File: src/rtl/ca_pkg.sv
// Shared definitions for the VGA cellular-automaton datapath: mode encoding,
// the rule table, geometry constants and the rule-to-colour mapping.
package ca_pkg;

    localparam int CELL_LOG       = 2;
    localparam int ROWS_PER_FRAME = 480 >> CELL_LOG;

    typedef enum logic [1:0] {
        MODE_AUTO   = 2'd0,
        MODE_STEP   = 2'd1,
        MODE_EXT    = 2'd2,
        MODE_FREEZE = 2'd3
    } mode_e;

    localparam logic [7:0] RULE_TABLE [8] = '{
        8'd30, 8'd110, 8'd22, 8'd73, 8'd90, 8'd146, 8'd105, 8'd102
    };

    // Display colour {R,G,B}, 2 bits each, taken from the middle rule bits.
    function automatic logic [5:0] rule_color_of(input logic [7:0] rule_in);
        return rule_in[6:1];
    endfunction

endpackage

File: src/rtl/frame_debounce.sv
// Button conditioner: 2-flop synchroniser, one sample per frame, and a single
// press pulse when the sampled level goes 0 -> 1 -> 1 over three frames.
module frame_debounce (
    input  logic clk,
    input  logic rst_n,
    input  logic i_frame_start,
    input  logic i_btn,
    output logic o_press
);

    logic       r_sync1;
    logic       r_sync2;
    logic [1:0] r_hist;
    logic       r_press;

    // Synchronise, sample on frame_start, emit a one-cycle press pulse.
    always_ff @(posedge clk) begin
        if (!rst_n) begin
            r_sync1 <= 1'b0;
            r_sync2 <= 1'b0;
            r_hist  <= 2'b00;
            r_press <= 1'b0;
        end else begin
            r_sync1 <= i_btn;
            r_sync2 <= r_sync1;
            r_press <= 1'b0;
            if (i_frame_start) begin
                r_hist  <= {r_hist[0], r_sync2};
                r_press <= !r_hist[1] && r_hist[0] && r_sync2;
            end
        end
    end

    assign o_press = r_press;

endmodule

File: src/rtl/ca_rule_sched.sv
// Rule scheduler and run controller: selects the per-row rule (auto scroll,
// manual step, external entry or freeze) and the per-frame seed/advance control.
module ca_rule_sched #(
    parameter int ROWS_PER_FRAME = 120,
    parameter int BAND_LOG       = 8,
    parameter int NRULES_LOG     = 3
) (
    input  logic                  clk,
    input  logic                  rst_n,
    input  logic                  frame_start,
    input  logic                  row_tick,
    input  logic [1:0]            mode,
    input  logic                  btn_next,
    input  logic                  btn_seed,
    input  logic [7:0]            rule_ext,
    output logic [7:0]            rule,
    output logic [5:0]            rule_color,
    output logic                  seed_now,
    output logic                  advance_en,
    output logic [NRULES_LOG-1:0] table_idx
);

    localparam logic [10:0] RPF = 11'(ROWS_PER_FRAME);

    logic [1:0]            r_mode_s1;
    logic [1:0]            r_mode_s2;
    ca_pkg::mode_e         r_state;
    ca_pkg::mode_e         w_state_nxt;
    logic [10:0]           r_row_acc;
    logic [10:0]           w_acc_nxt;
    logic [NRULES_LOG-1:0] r_idx;
    logic [NRULES_LOG-1:0] w_idx_nxt;
    logic [7:0]            r_rule;
    logic [7:0]            w_rule_nxt;
    logic                  r_seed_now;
    logic                  r_adv;
    logic                  r_init;
    logic                  r_seed_pend;
    logic                  r_next_pend;
    logic                  w_seed_set;
    logic                  w_adv_nxt;
    logic                  w_press_next;
    logic                  w_press_seed;

    frame_debounce u_db_next (
        .clk           (clk),
        .rst_n         (rst_n),
        .i_frame_start (frame_start),
        .i_btn         (btn_next),
        .o_press       (w_press_next)
    );

    frame_debounce u_db_seed (
        .clk           (clk),
        .rst_n         (rst_n),
        .i_frame_start (frame_start),
        .i_btn         (btn_seed),
        .o_press       (w_press_seed)
    );

    // Two-flop synchroniser for the asynchronous mode switch.
    always_ff @(posedge clk) begin
        if (!rst_n) begin
            r_mode_s1 <= 2'd0;
            r_mode_s2 <= 2'd0;
        end else begin
            r_mode_s1 <= mode;
            r_mode_s2 <= r_mode_s1;
        end
    end

    // Row accumulator: frame_start nets +1 per frame so the bands scroll; a
    // coincident row_tick adds its +1 on top.
    always_comb begin
        w_acc_nxt = r_row_acc;
        if (frame_start) w_acc_nxt = r_row_acc + 11'd1 - RPF;
        if (row_tick)    w_acc_nxt = w_acc_nxt + 11'd1;
    end

    // Mode state register; it only ever moves at a frame boundary.
    always_ff @(posedge clk) begin
        if (!rst_n) r_state <= ca_pkg::MODE_AUTO;
        else        r_state <= w_state_nxt;
    end

    // Next state, next rule/index and next seed/advance flags.
    always_comb begin
        w_state_nxt = r_state;
        w_idx_nxt   = r_idx;
        w_rule_nxt  = r_rule;
        if (frame_start) w_state_nxt = ca_pkg::mode_e'(r_mode_s2);
        if (frame_start || row_tick) begin
            case (w_state_nxt)
                ca_pkg::MODE_AUTO: begin
                    w_idx_nxt  = w_acc_nxt[BAND_LOG+NRULES_LOG-1:BAND_LOG];
                    w_rule_nxt = ca_pkg::RULE_TABLE[w_idx_nxt];
                end
                ca_pkg::MODE_STEP: begin
                    if (frame_start) begin
                        w_idx_nxt  = r_idx + NRULES_LOG'(r_next_pend | w_press_next);
                        w_rule_nxt = ca_pkg::RULE_TABLE[w_idx_nxt];
                    end
                end
                ca_pkg::MODE_EXT: begin
                    if (frame_start) w_rule_nxt = rule_ext;
                end
                default: begin
                    w_idx_nxt  = r_idx;
                    w_rule_nxt = r_rule;
                end
            endcase
        end
        w_seed_set = r_init | r_seed_pend | w_press_seed;
        w_adv_nxt  = (w_state_nxt != ca_pkg::MODE_FREEZE) | w_seed_set;
    end

    // Control registers: accumulator, rule outputs, seed queue and flags.
    always_ff @(posedge clk) begin
        if (!rst_n) begin
            r_row_acc   <= 11'd0;
            r_idx       <= '0;
            r_rule      <= ca_pkg::RULE_TABLE[0];
            r_seed_now  <= 1'b0;
            r_adv       <= 1'b0;
            r_init      <= 1'b1;
            r_seed_pend <= 1'b0;
            r_next_pend <= 1'b0;
        end else begin
            r_row_acc <= w_acc_nxt;
            r_idx     <= w_idx_nxt;
            r_rule    <= w_rule_nxt;
            if (frame_start) begin
                r_seed_now  <= w_seed_set;
                r_adv       <= w_adv_nxt;
                r_init      <= 1'b0;
                r_seed_pend <= 1'b0;
                r_next_pend <= 1'b0;
            end else begin
                if (w_press_seed) r_seed_pend <= 1'b1;
                if (w_press_next) r_next_pend <= 1'b1;
            end
        end
    end

    assign rule       = r_rule;
    assign rule_color = ca_pkg::rule_color_of(r_rule);
    assign seed_now   = r_seed_now;
    assign advance_en = r_adv;
    assign table_idx  = r_idx;

endmodule
File: config.mk
export PLATFORM = asap7
export DESIGN_NAME = ca_rule_sched
export DESIGN_NICKNAME = d
export VERILOG_FILES = /design/src/rtl/ca_pkg.sv /design/src/rtl/frame_debounce.sv /design/src/rtl/ca_rule_sched.sv
export SDC_FILE = /design/constraint.sdc
export NUM_CORES = 1
export LEC_CHECK = 0
export BUFFER_PORTS_ARGS = -buffer_cell BUFx2_ASAP7_75t_R
export CAP_MARGIN = 20
export CORE_ASPECT_RATIO = 2
export CORE_MARGIN = 1
export CORE_UTILIZATION = 50
export CORNER = TC
export DETAILED_ROUTE_END_ITERATION = 8
export PLACE_DENSITY = 0.75
export SLEW_MARGIN = 40
export SYNTH_ARGS = -nofsm -noshare
export SYNTH_HDL_FRONTEND = slang
export SYNTH_SLANG_ARGS = --single-unit
File: constraint.sdc
# times in ps, capacitances in fF
create_clock -name clk -period 295 [get_ports clk]
set_input_delay 59 -clock clk [delete_from_list [all_inputs] [get_ports clk]]
set_output_delay 59 -clock clk [all_outputs]
set_load 2 [all_outputs]
# After elaboration in Yosys (flattened, before gate mapping)

Memories as Yosys holds them, arrays and structs flattened.
Index checks and enable logic that the tools add are counted.

ROM bits: 128
Latch bits: 0
Output and inout bits: 19
Word-level logic and storage cells: 65
Memories kept: 2
Flip-flop bits (word level): 43
Bits in writable memories: 0
Input port bits: 16

Reduce and logical (&&, ||, !) cells: 14
$mul: 0
Multiplexer cells: 12
Shift-type cells: 0
Div/mod/pow operators: 0
$lt $le $gt $ge: 2
$add $sub $neg: 4
Bitwise gates (word level): 7
Equal/unequal tests: 5

Memories:

| memory          | depth | width | read ports | clocked after Yosys merged registers in | wr ports | line                 | source |
|---|---|---|---|---|---|---|---|
| (no name shown) | 8     | 8     | 1          | 0                                       | 0        | ca_rule_sched.sv:101 | `w_rule_nxt = ca_pkg::RULE_TABLE[w_idx_nxt];` |
| (no name shown) | 8     | 8     | 1          | 0                                       | 0        | ca_rule_sched.sv:96  | `w_rule_nxt = ca_pkg::RULE_TABLE[w_idx_nxt];` |

Operators with widths:

| kind                                                                   | number |
|---|---|
| 8-bit 2-to-1 mux                                                       | 6 |
| 8-bit case mux with 3 select lines                                     | 1 |
| 11-bit by 1-bit adder with 11-bit output (second input constant)       | 2 |
| 11-bit 2-to-1 mux                                                      | 2 |
| 11-bit by 7-bit subtractor with 11-bit output (second input constant)  | 1 |
| 4-bit >= comparator (second input constant)                            | 2 |
| 3-bit NOT with 4-bit output                                            | 2 |
| 2-bit != test (second input constant)                                  | 3 |
| 3-bit case mux with 2 select lines                                     | 1 |
| 1-bit logical AND                                                      | 4 |
| 1-bit bitwise OR                                                       | 4 |
| 4-bit AND reduction                                                    | 1 |
| 3-bit by 1-bit adder with 3-bit output                                 | 1 |
| 3-bit 2-to-1 mux                                                       | 1 |
| 3-bit AND reduction                                                    | 1 |
| 3-bit nonzero test                                                     | 1 |
| 2-bit by 1-bit equality test with 1-bit output (second input constant) | 1 |
| 2-bit equality test (second input constant)                            | 1 |
| 1-bit logical NOT                                                      | 2 |
| 2-bit logical NOT                                                      | 1 |
| 2-bit 2-to-1 mux                                                       | 1 |
| 2-bit AND reduction                                                    | 1 |
| 2-bit nonzero test                                                     | 1 |
| 2-bit OR reduction                                                     | 1 |
| 2 further kinds                                                        | 2 |

# Depth between registers and ports, before layout

Gate-level depths: netlist of the first run.

Depth after elaboration: 10
Gate-level depth with buffers: 9
Gate-level depth less buffers: 7

# Hierarchy

Synthesis of the first run repeated with hierarchy kept, for this count alone.

Cell total of the unflattened synthesis: 297
Area total of the unflattened synthesis: 38.797 µm²

By module, submodules not included:

| module         | seq. area each (µm²) | cells each | times used | area each (µm²) |
|---|---|---|---|---|
| ca_rule_sched  | 9.623                | 263        | 1          | 33.694 |
| frame_debounce | 1.458                | 17         | 2          | 2.552 |

# Worst setup path before layout of the first run

No wires, ideal clock.

Kind: flip-flop to flip-flop
From: reg r_row_acc[1]
To: reg r_idx[1] (netlist: table_idx[1])
Slack: -40.8 ps
Cell stages (with the launch flop): 8
Setup time: 18.1 ps
Required time: 276.9 ps
Data arrival time: 317.7 ps
Path buffers: 0
Clock period less this slack: 335.8 ps
Path through: DFFHQNx1 -> OA31x2 -> OR3x2 -> XNOR2x1 -> OR4x2 -> XNOR2x2 -> AND3x1 -> OA21x2

Word-level cells in the longest chain between the ends: 6

RTL lines:

| item                                          | line                 | source |
|---|---|---|
| start: declaration                            | ca_rule_sched.sv:29  | `logic [10:0] r_row_acc;` |
| start signal: assignment                      | ca_rule_sched.sv:129 | `r_row_acc <= w_acc_nxt;` |
| 11-bit by 1-bit adder with 11-bit output      | ca_rule_sched.sv:76  | `if (frame_start) w_acc_nxt = r_row_acc + 11'd1 - RPF;` |
| 11-bit by 7-bit subtractor with 11-bit output | ca_rule_sched.sv:76  |  |
| 11-bit 2-to-1 mux *                           | ca_rule_sched.sv:76  |  |
| 11-bit by 1-bit adder with 11-bit output      | ca_rule_sched.sv:77  | `if (row_tick) w_acc_nxt = w_acc_nxt + 11'd1;` |
| 11-bit 2-to-1 mux *                           | ca_rule_sched.sv:77  |  |
| 3-bit case mux with 2 select lines *          | ca_rule_sched.sv:93  | `case (w_state_nxt)` |
| end signal: assignment                        | ca_rule_sched.sv:130 | `r_idx <= w_idx_nxt;` |
| end: declaration                              | ca_rule_sched.sv:31  | `logic [NRULES_LOG-1:0] r_idx;` |

Every way passes the cells marked *; elsewhere a longest branch is shown, timed or not.
A chain may end at the register's enable or synchronous reset.

# Worst setup path in the final report of the first run

From: reg r_row_acc[0]
To: reg r_idx[2] (netlist: table_idx[2])

The elaborated chain is that of the path after synthesis.

==> impl_metrics.csv, run 1 <==
group,metric,value,unit
final_layout,area_delta_synth_final,24.3,%
final_layout,diodes,0,
worst_setup_path,cp.required,348,ps
worst_setup_path,path_max_fanout,6,
outcome,status,"complete, but fails checks",
worst_setup_path,crit_type,"register to register",
synth,ys_warn_count,1,
clock_tree,htree_num_levels,2,
clock_tree,cts_hold_buf,0,
final_layout,final_util,0.634,
synth,synth-seq-cells,43,
die,io_pins,35,
die,design.die.area,112,sq um
synth,synthCells,273,
sta,setup_viol,14,
pwr,peakVddDrop,3.28,mV
final_layout,multiInputGateArea,20.9,sq um
global_route,grt_overflow,0,
drt,top_layer,"M5",
drt,via_per_inst,6.00,
drt,first_pass_iters,3,
drt,wl_per_cell,1.51,um
worst_setup_path,end_kind,"register",
worst_setup_path,start_kind,"register",
synth,synthFlopType,"DFFHQNx1",
min_path,hp-class,"input port to register",
sta,slew-limit-headroom,0.746,
global_route,grt_usage,0.0745,
drt,drt_wl_total,652,um
sta,finalHoldViolCount,0,
drt,m4_length,40,um
clock_tree,cts_tree,"done",
sta,period_needed,332,ps
synth,synth.cell_area,36.0,sq um
global_route,grt_pass1_vias,2529,
synth,syn_avg_cell_area,0.132,sq um
sta,hold_ws,16.7,ps
synth,syn-num-nets,289,
drt,drc,0,
drt,ant_nets,0,
global_route,grt_max_degree,22,
sta,fmax,3010,MHz
synth,synth_async_sr_flop_share,0,
pwr,power_density,11200,nW/um^2
clock_tree,cts_buffer_depth,2,
clock_tree,cts.sinks,43,
clock_tree,path_clk_slew,25,ps
final_layout,nNetsFinal,360,
worst_setup_path,critPathArrivalTime,385,ps
clock_tree,ctsRootBufferMaster,"BUFx4",
job,cap_violations,0,
worst_setup_path,reg2reg_slack,-37,ps
drt,dr_wl_m3,364,um
final_layout,drive_gt1_frac,0.523,
die,start_util,0.510,
sta,tightestPinTransition,81.2,ps
placement,place.detailed.hpwl,515,um
sta,slew_viol_final,0,
drt,drtIter0Drc,46,
die,die_h,14.0,um
sta,min_period_over_period,1.13,
placement,place_congestion,0.538,
sta,finalSetupTns,-368,ps
die,die_width,8.00,um
clock_tree,clock_latency,58,ps
die,rows,44,
synth,seq_area_frac_synth,0.348,
pwr,p_leak,39.1,nW
final_layout,fillers,376,
sta,rsz0062_at_grt,"true",
placement,port_buffers,34,
drt,wl_m2,227,um
die,coreArea,70.6,sq um
final_layout,seqCellArea,12.5,sq um
synth,ys_types,34,
sta,finalClockSkew,3.76,ps
global_route,grt_pass1_wl,1090,um
clock_tree,cts_buffers,5,
sta,layout_setup_ws,-37.4,ps
drt,routed-via-count,2594,
outcome,violations,"negative setup slack",
placement,preCtsSetupSlack,-46.6,ps
[where the power goes]
group | total (W) | internal, W | switching (W) | leakage, nW
sequential | 0.000204 | 0.000194 | 0.0000107 | 9.65
clock | 0.000104 | 0.0000472 | 0.0000569 | 1.03
combinational | 0.000194 | 0.000107 | 0.0000864 | 28.4
total | 0.000502 | 0.000348 | 0.000154 | 39.1
[metrics by stage]
step	instance area, sq um	instances	total power, W
final	44.7	432	0.000502
after CTS	44.5	431	0.000503
after global placement	43.5	422	0.000402
after detailed placement	43.5	422	0.000404
after global routing	44.7	432	0.000517
after floorplan	36.0	273	0.000354
[critical path, stage by stage (launching register included)]
cell,delay [ps]
DFFHQNx1,71
OA31x2,40
OR3x2,41
XNOR2x1,32
OR5x1,58
XNOR2x1,29
AO21x1,23
OA211x2,34
[cell type report]
type,instances,share of cell area
Multi-Input combinational cell,187,0.468
Sequential cell,43,0.280
Inverter,27,0.0264
Clock inverter,1,0.00228
Clock buffer,6,0.0160
Timing Repair Buffer,80,0.149
Tap cell,88,0.0574
[routing by layer]
metal  track usage  vias to the layer above
M5          0.0263                        0
M7               0                        -
M2           0.141                     1392
M3           0.173                      112
M4          0.0174                       20
M6               0                        0
M1               -                     1070
[cell usage after synthesis, types with 4 or more instances]
| cell type | number | share of area |
|---|---|---|
| AND2x2 | 24 | 0.058 |
| AND3x1 | 11 | 0.027 |
| AND4x1 | 5 | 0.014 |
| AO21x1 | 9 | 0.022 |
| AO221x1 | 5 | 0.020 |
| BUFx2 | 13 | 0.026 |
| DFFHQNx1 | 43 | 0.35 |
| INVx1 | 27 | 0.033 |
| NAND2x1 | 15 | 0.036 |
| NOR2x1 | 15 | 0.036 |
| OA211x2 | 13 | 0.042 |
| OA21x2 | 22 | 0.062 |
| OAI21x1 | 4 | 0.013 |
| OR2x2 | 4 | 0.0097 |
| OR3x1 | 11 | 0.027 |
| XNOR2x2 | 14 | 0.062 |
| XOR2x2 | 6 | 0.027 |
[flip-flops by register name (all words and copies together) (netlist names), 2 cells and up]
register,count
r_state,2
r_row_acc,11
table_idx,3
rule,8
r_mode_s2,2
u_db_seed.r_hist,2
r_mode_s1,2
u_db_next.r_hist,2
[worst paths after layout]
check	cells past startpoint	to	startpoint
worst max-delay path	7	table_idx[2]	r_row_acc[0]
worst min-delay path	2	u_db_next.r_sync1	btn_next
worst max register to register	7	table_idx[2]	r_row_acc[0]
worst min register to register	1	u_db_seed.r_sync2	u_db_seed.r_sync1
[logic make-up (layout without fill, tap and decap cells)]
logic type / after synthesis / after routing / share of synthesized area
xor+xnor: 23 / 23 / 0.104
buf+inv: 43 / 114 / 0.0713
compound gates: 68 / 68 / 0.231
fa+ha+maj: 2 / 2 / 0.00729
simple gates: 94 / 94 / 0.238
flops: 43 / 43 / 0.348
[cells in the final DEF (no fill, tap or decap)]
cell type / netlist / routed
AND2x4: 0 / 1
BUFx6f: 3 / 3
AO31x2: 1 / 1
OAI21x1: 4 / 4
AO22x1: 1 / 1
AO21x1: 9 / 9
AND3x1: 11 / 11
NOR3x1: 1 / 1
DFFHQNx1: 43 / 43
NAND2x1: 15 / 15
OA211x2: 13 / 13
AND5x1: 3 / 3
XOR2x2: 6 / 6
XNOR2x2: 14 / 14
AOI21x1: 2 / 2
OA21x2: 22 / 22
AND2x2: 24 / 23
OAI22x1: 1 / 1
BUFx10: 0 / 1
OR5x1: 1 / 1
AOI211x1: 2 / 2
OR2x2: 4 / 4
AOI22x1: 2 / 2
INVx1: 27 / 27
OR3x2: 2 / 2
OA31x2: 3 / 3
OR4x2: 2 / 2
AND4x1: 5 / 5
BUFx3: 0 / 43
MAJx2: 2 / 2
XNOR2x1: 3 / 3
AO221x1: 5 / 5
OR3x1: 11 / 11
BUFx2: 13 / 34
INVx5: 0 / 1
BUFx4: 0 / 5
AO32x1: 1 / 1
NOR2x1: 15 / 15
AOI221x1: 2 / 2
[timing repair]
| item | in CTS | in global routing |
|---|---|---|
| resized for setup | 0 | 1 |
| pin swaps | 10 | 11 |
| setup buffers | 2 | 1 |
| setup endpoints to repair | 14 | 14 |
| gates cloned | 0 | 0 |
No activity file was read; power rests on OpenSTA's default activity.
==> run 2: changes to the inputs <==
Settings changed: CTS_BUF_LIST from default to BUFx4_ASAP7_75t_R BUFx8_ASAP7_75t_R.
==> impl_metrics.csv, run 2 (synthesis results as in run 1) <==
group,metric,value,unit
sta,period_needed,333,ps
drt,routed-via-count,2595,
min_path,hold_start,"btn_next",
clock_tree,cts_hold_buf,0,
clock_tree,htree_num_levels,2,
final_layout,diodes,0,
pwr,netSwitchingPower,0.000154,W
sta,tightestPinTransition,80.9,ps
global_route,grt_max_degree,22,
sta,slew-limit-headroom,0.747,
global_route,grt_pass1_vias,2530,
worst_setup_path,start_kind,"register",
worst_setup_path,slowest_delay,71,ps
global_route,grt_overflow,0,
sta,slew_viol_final,0,
sta,finalHoldViolCount,0,
global_route,use_m3,0.173,
clock_tree,cts_buffer_depth,2,
worst_setup_path,worstPathCellList,"OA31x2 -> OR3x2 -> XNOR2x1 -> OR5x1 -> XNOR2x1 -> AO21x1 -> OA211x2",
drt,via_per_inst,6.01,
placement,place_congestion,0.538,
worst_setup_path,crit_type,"register to register",
drt,m4_length,34,um
final_layout,drive_gt1_frac,0.523,
sta,min_period_over_period,1.13,
pwr,comb_power_share,0.396,
pwr,switching_share,0.315,
die,coreArea,70.6,sq um
placement,dpl-instance-area,43.5,sq um
sta,layout_setup_ws,-37.6,ps
outcome,status,"complete, but fails checks",
drt,drc,0,
drt,drtIter0Drc,65,
pwr,p_int,0.000335,W
clock_tree,cts.sinks,43,
final_layout,final_util,0.632,
sta,fmax,3010,MHz
die,start_util,0.510,
clock_tree,path_clk_slew,25,ps
sta,setup_viol,14,
placement,place.detailed.hpwl,515,um
final_layout,fillers,378,
pwr,power.total,0.000489,W
pwr,p_leak,38.8,nW
placement,place_inst,422,
pwr,power_density,11000,nW/um^2
job,cap_violations,0,
global_route,busiest_layer,"M3",
global_route,grt_usage,0.0745,
sta,rsz0062_at_grt,"true",
worst_setup_path,cp.required,348,ps
final_layout,largest_reg_flops,11,
worst_setup_path,critPathBufInv,0,
worst_setup_path,r2r_start,"r_row_acc[0]",
final_layout,area_delta_synth_final,23.9,%
worst_setup_path,end_kind,"register",
final_layout,final_cell_area,44.6,sq um
pwr,clock_power_share,0.186,
global_route,m4_usage,0.0174,
clock_tree,cts_buffers,5,
final_layout,instances_no_fill,432,
placement,port_buffers,34,
drt,dr_wl_m3,364,um
clock_tree,clock_latency,57,ps
sta,finalClockSkew,3.49,ps
global_route,grt_pass1_wl,1090,um
worst_setup_path,cp_top_family,"simple AND/OR/NAND/NOR gates",
drt,drt_wl_total,649,um
drt,ant_nets,0,
die,rows,44,
worst_setup_path,path_max_fanout,6,
drt,wl_m2,228,um
worst_setup_path,cp-startpoint,"r_row_acc[0]",
global_route,grt_use_m2,0.141,
outcome,violations,"negative setup slack",
clock_tree,ctsRootBufferMaster,"BUFx4",
final_layout,mostFrequentLayoutCells,"DFFHQNx1 (43), BUFx3 (43), BUFx2 (34)",
drt,wl_per_cell,1.50,um
min_path,hp-class,"input port to register",
pwr,peakVddDrop,3.10,mV
die,die_width,8.00,um
final_layout,largest-register,"r_row_acc",
die,design.die.area,112,sq um
clock_tree,cts_tree,"done",
drt,first_pass_iters,3,
worst_setup_path,crit_path_top_delay_cell,"DFFHQNx1",
die,die_h,14.0,um
sta,finalSetupTns,-371,ps
worst_setup_path,critPathArrivalTime,385,ps
final_layout,nNetsFinal,360,
pwr,sequentialPowerShare,0.418,
worst_setup_path,cp_common_cell,"XNOR2x1",
die,io_pins,35,
==> run 2: final timing paths <==
| kind | cells after the start | slack (ps) | end |
|---|---|---|---|
| max reg2reg | 7 | -38 | table_idx[2] |
| min reg2reg | 1 | 44 | u_db_seed.r_sync2 |
| min | 2 | 17 | u_db_next.r_sync1 |
| max | 7 | -38 | table_idx[2] |
==> run 2: through the flow <==
stage,hold WS (ps),setup slack [ps]
2_1_floorplan,45.1,-40.7
3_5_place_dp,46.5,-46.6
4_1_cts,16.4,-37.5
5_1_grt,14.4,-44.7
3_3_place_gp,46.4,-43.9
6_report,17.0,-37.6
==> run 2: layer usage <==
layer / vias to the layer above / part of all wire
M6: 0 / 0
M3: 98 / 0.56
M4: 21 / 0.052
M7: - / 0
M2: 1406 / 0.35
M5: 0 / 0.032
M1: 1070 / -
==> run 2: layout make-up <==
cell class	instances	area (sq um)	area share
clock buffer	5	0.510	0.0114
clock inverter	2	0.160	0.00360
inverter	27	1.18	0.0265
multi-input combinational	187	20.9	0.470
sequential	43	12.5	0.281
tap	88	2.57	0.0576
timing repair buffer	80	6.68	0.150
==> run 2: timing repair <==
action | in CTS | in global routing
resized for setup | 0 | 1
pin swaps | 10 | 11
setup buffers | 2 | 1
endpoints found under the setup margin | 14 | 14
==> run 2: power groups by stage <==
stage          clock network (W)  logic [W]  registers, W
6_report               0.0000907   0.000194      0.000204
5_1_grt                0.0000970   0.000202      0.000205
4_1_cts                0.0000926   0.000193      0.000204
3_5_place_dp                   0   0.000193      0.000211
3_3_place_gp                   0   0.000191      0.000211
2_1_floorplan                  0   0.000142      0.000212
==> run 3: changes to the inputs <==
Settings changed: CELL_PAD_IN_SITES_DETAIL_PLACEMENT from default to 0, CELL_PAD_IN_SITES_GLOBAL_PLACEMENT from default to 1, CORE_UTILIZATION 50 to 43, PLACE_DENSITY 0.75 to default, PLACE_DENSITY_LB_ADDON from default to 0.1.
==> impl_metrics.csv, run 3 (synthesis results as in run 1) <==
group,metric,value,unit
drt,wl_m2,212,um
global_route,grt_pass1_wl,1160,um
worst_setup_path,cp_top_family,"compound AO/OA/AOI/OAI gates",
placement,dpl-instance-area,43.8,sq um
worst_setup_path,path_max_fanout,5,
global_route,grt_overflow,0,
placement,place_inst,429,
sta,tightestPinTransition,83.6,ps
worst_setup_path,slowest_delay,71,ps
clock_tree,htree_num_levels,2,
final_layout,largest_reg_flops,11,
clock_tree,cts_tree,"done",
worst_setup_path,worstPathCellList,"OA31x2 -> BUFx3 -> OA211x2 -> XOR2x2 -> OR5x1 -> XNOR2x1 -> AO21x1 -> OA211x2",
drt,drt_wl_total,712,um
die,io_pins,35,
drt,drc,0,
clock_tree,ctsRootBufferMaster,"BUFx4",
sta,min_period_over_period,1.12,
die,rows,47,
placement,preCtsSetupSlack,-53.8,ps
die,start_util,0.441,
sta,fmax,3010,MHz
final_layout,instances_no_fill,440,
drt,drtIter0Drc,44,
drt,wl_per_cell,1.62,um
worst_setup_path,end_kind,"register",
placement,place_congestion,0.560,
final_layout,nNetsFinal,361,
final_layout,largest-register,"r_row_acc",
die,die_h,14.9,um
global_route,grt_max_degree,21,
clock_tree,cts_buffers,5,
global_route,grt_usage,0.0742,
sta,rsz0062_at_grt,"true",
worst_setup_path,crit_path_top_delay_cell,"DFFHQNx1",
min_path,hp-class,"input port to register",
final_layout,final_cell_area,44.8,sq um
die,coreArea,81.5,sq um
clock_tree,cts_buffer_depth,2,
final_layout,seqCellArea,12.5,sq um
final_layout,layout_commonest_cell,"BUFx3",
worst_setup_path,cp.required,351,ps
final_layout,multiInputGateArea,20.9,sq um
drt,routed-via-count,2512,
clock_tree,clock_latency,59,ps
sta,setup_viol,14,
job,cap_violations,0,
outcome,violations,"negative setup slack",
final_layout,area_delta_synth_final,24.6,%
die,design.die.area,126,sq um
outcome,status,"complete, but fails checks",
worst_setup_path,cp_common_cell,"OA211x2",
drt,via_per_inst,5.71,
die,die_width,8.47,um
pwr,peakVddDrop,2.90,mV
final_layout,mostFrequentLayoutCells,"BUFx3 (45), DFFHQNx1 (43), BUFx2 (34)",
sta,finalClockSkew,3.28,ps
clock_tree,cts.sinks,43,
sta,period_needed,332,ps
pwr,power_density,11200,nW/um^2
drt,m4_length,41,um
pwr,p_leak,38.7,nW
worst_setup_path,crit_type,"register to register",
drt,first_pass_iters,3,
sta,slew-limit-headroom,0.739,
placement,place.detailed.hpwl,585,um
drt,ant_nets,0,
sta,slew_viol_final,0,
drt,dr_wl_m3,441,um
sta,finalHoldViolCount,0,
final_layout,fillers,462,
sta,layout_setup_ws,-36.7,ps
clock_tree,path_clk_slew,29,ps
clock_tree,cts.repair.resized,0,
worst_setup_path,start_kind,"register",
global_route,grt_pass1_vias,2595,
worst_setup_path,critPathBufInv,1,
final_layout,drive_gt1_frac,0.526,
worst_setup_path,critPathArrivalTime,387,ps
pwr,power.total,0.000500,W
final_layout,diodes,0,
placement,port_buffers,34,
[run 3: final cells by class]
type	instances	area share
clock buffer	5	0.0114
clock inverter	3	0.00650
inverter	27	0.0263
multi-input combinational	187	0.466
sequential	43	0.280
tap	94	0.0611
timing repair buffer	81	0.150
[run 3: worst paths after layout]
check / cells after the start / slack, ps / start / to
worst min register to register: 1 / 46 / u_db_seed.r_sync1 / u_db_seed.r_sync2
worst min-delay path: 2 / 15 / btn_next / u_db_next.r_sync1
worst max-delay path: 8 / -37 / r_row_acc[0] / table_idx[2]
worst max register to register: 8 / -37 / r_row_acc[0] / table_idx[2]
[run 3: layer usage]
| metal | track usage | vias up | part of all wire |
|---|---|---|---|
| M5 | 0.0233 | 0 | 0.024 |
| M7 | 0 | - | 0 |
| M3 | 0.189 | 78 | 0.62 |
| M6 | 0 | 0 | 0 |
| M1 | - | 1073 | - |
| M4 | 0.0218 | 16 | 0.058 |
| M2 | 0.116 | 1345 | 0.30 |
[run 3: through the flow]
step / hold slack [ps] / utilization / TNS [ps]
3_5_place_dp: 47.0 / 0.537 / -604
2_1_floorplan: 45.1 / - / -317
4_1_cts: 14.4 / 0.550 / -349
5_1_grt: 11.6 / 0.550 / -493
6_report: 14.8 / 0.550 / -344
3_3_place_gp: 46.4 / 0.537 / -578
[run 3: repair_timing]
item | in CTS | in global routing
hold buffers | 0 | 0
pin swaps | 11 | 4
hold endpoints to repair | 0 | 0
setup endpoints to repair | 14 | 14
setup buffers | 3 | 0
[run 3: power by group]
part | total, W | switching [W] | internal [W]
clock network | 0.000103 | 0.0000660 | 0.0000370
logic | 0.000193 | 0.0000863 | 0.000106
registers | 0.000205 | 0.0000115 | 0.000193
total | 0.000500 | 0.000164 | 0.000337
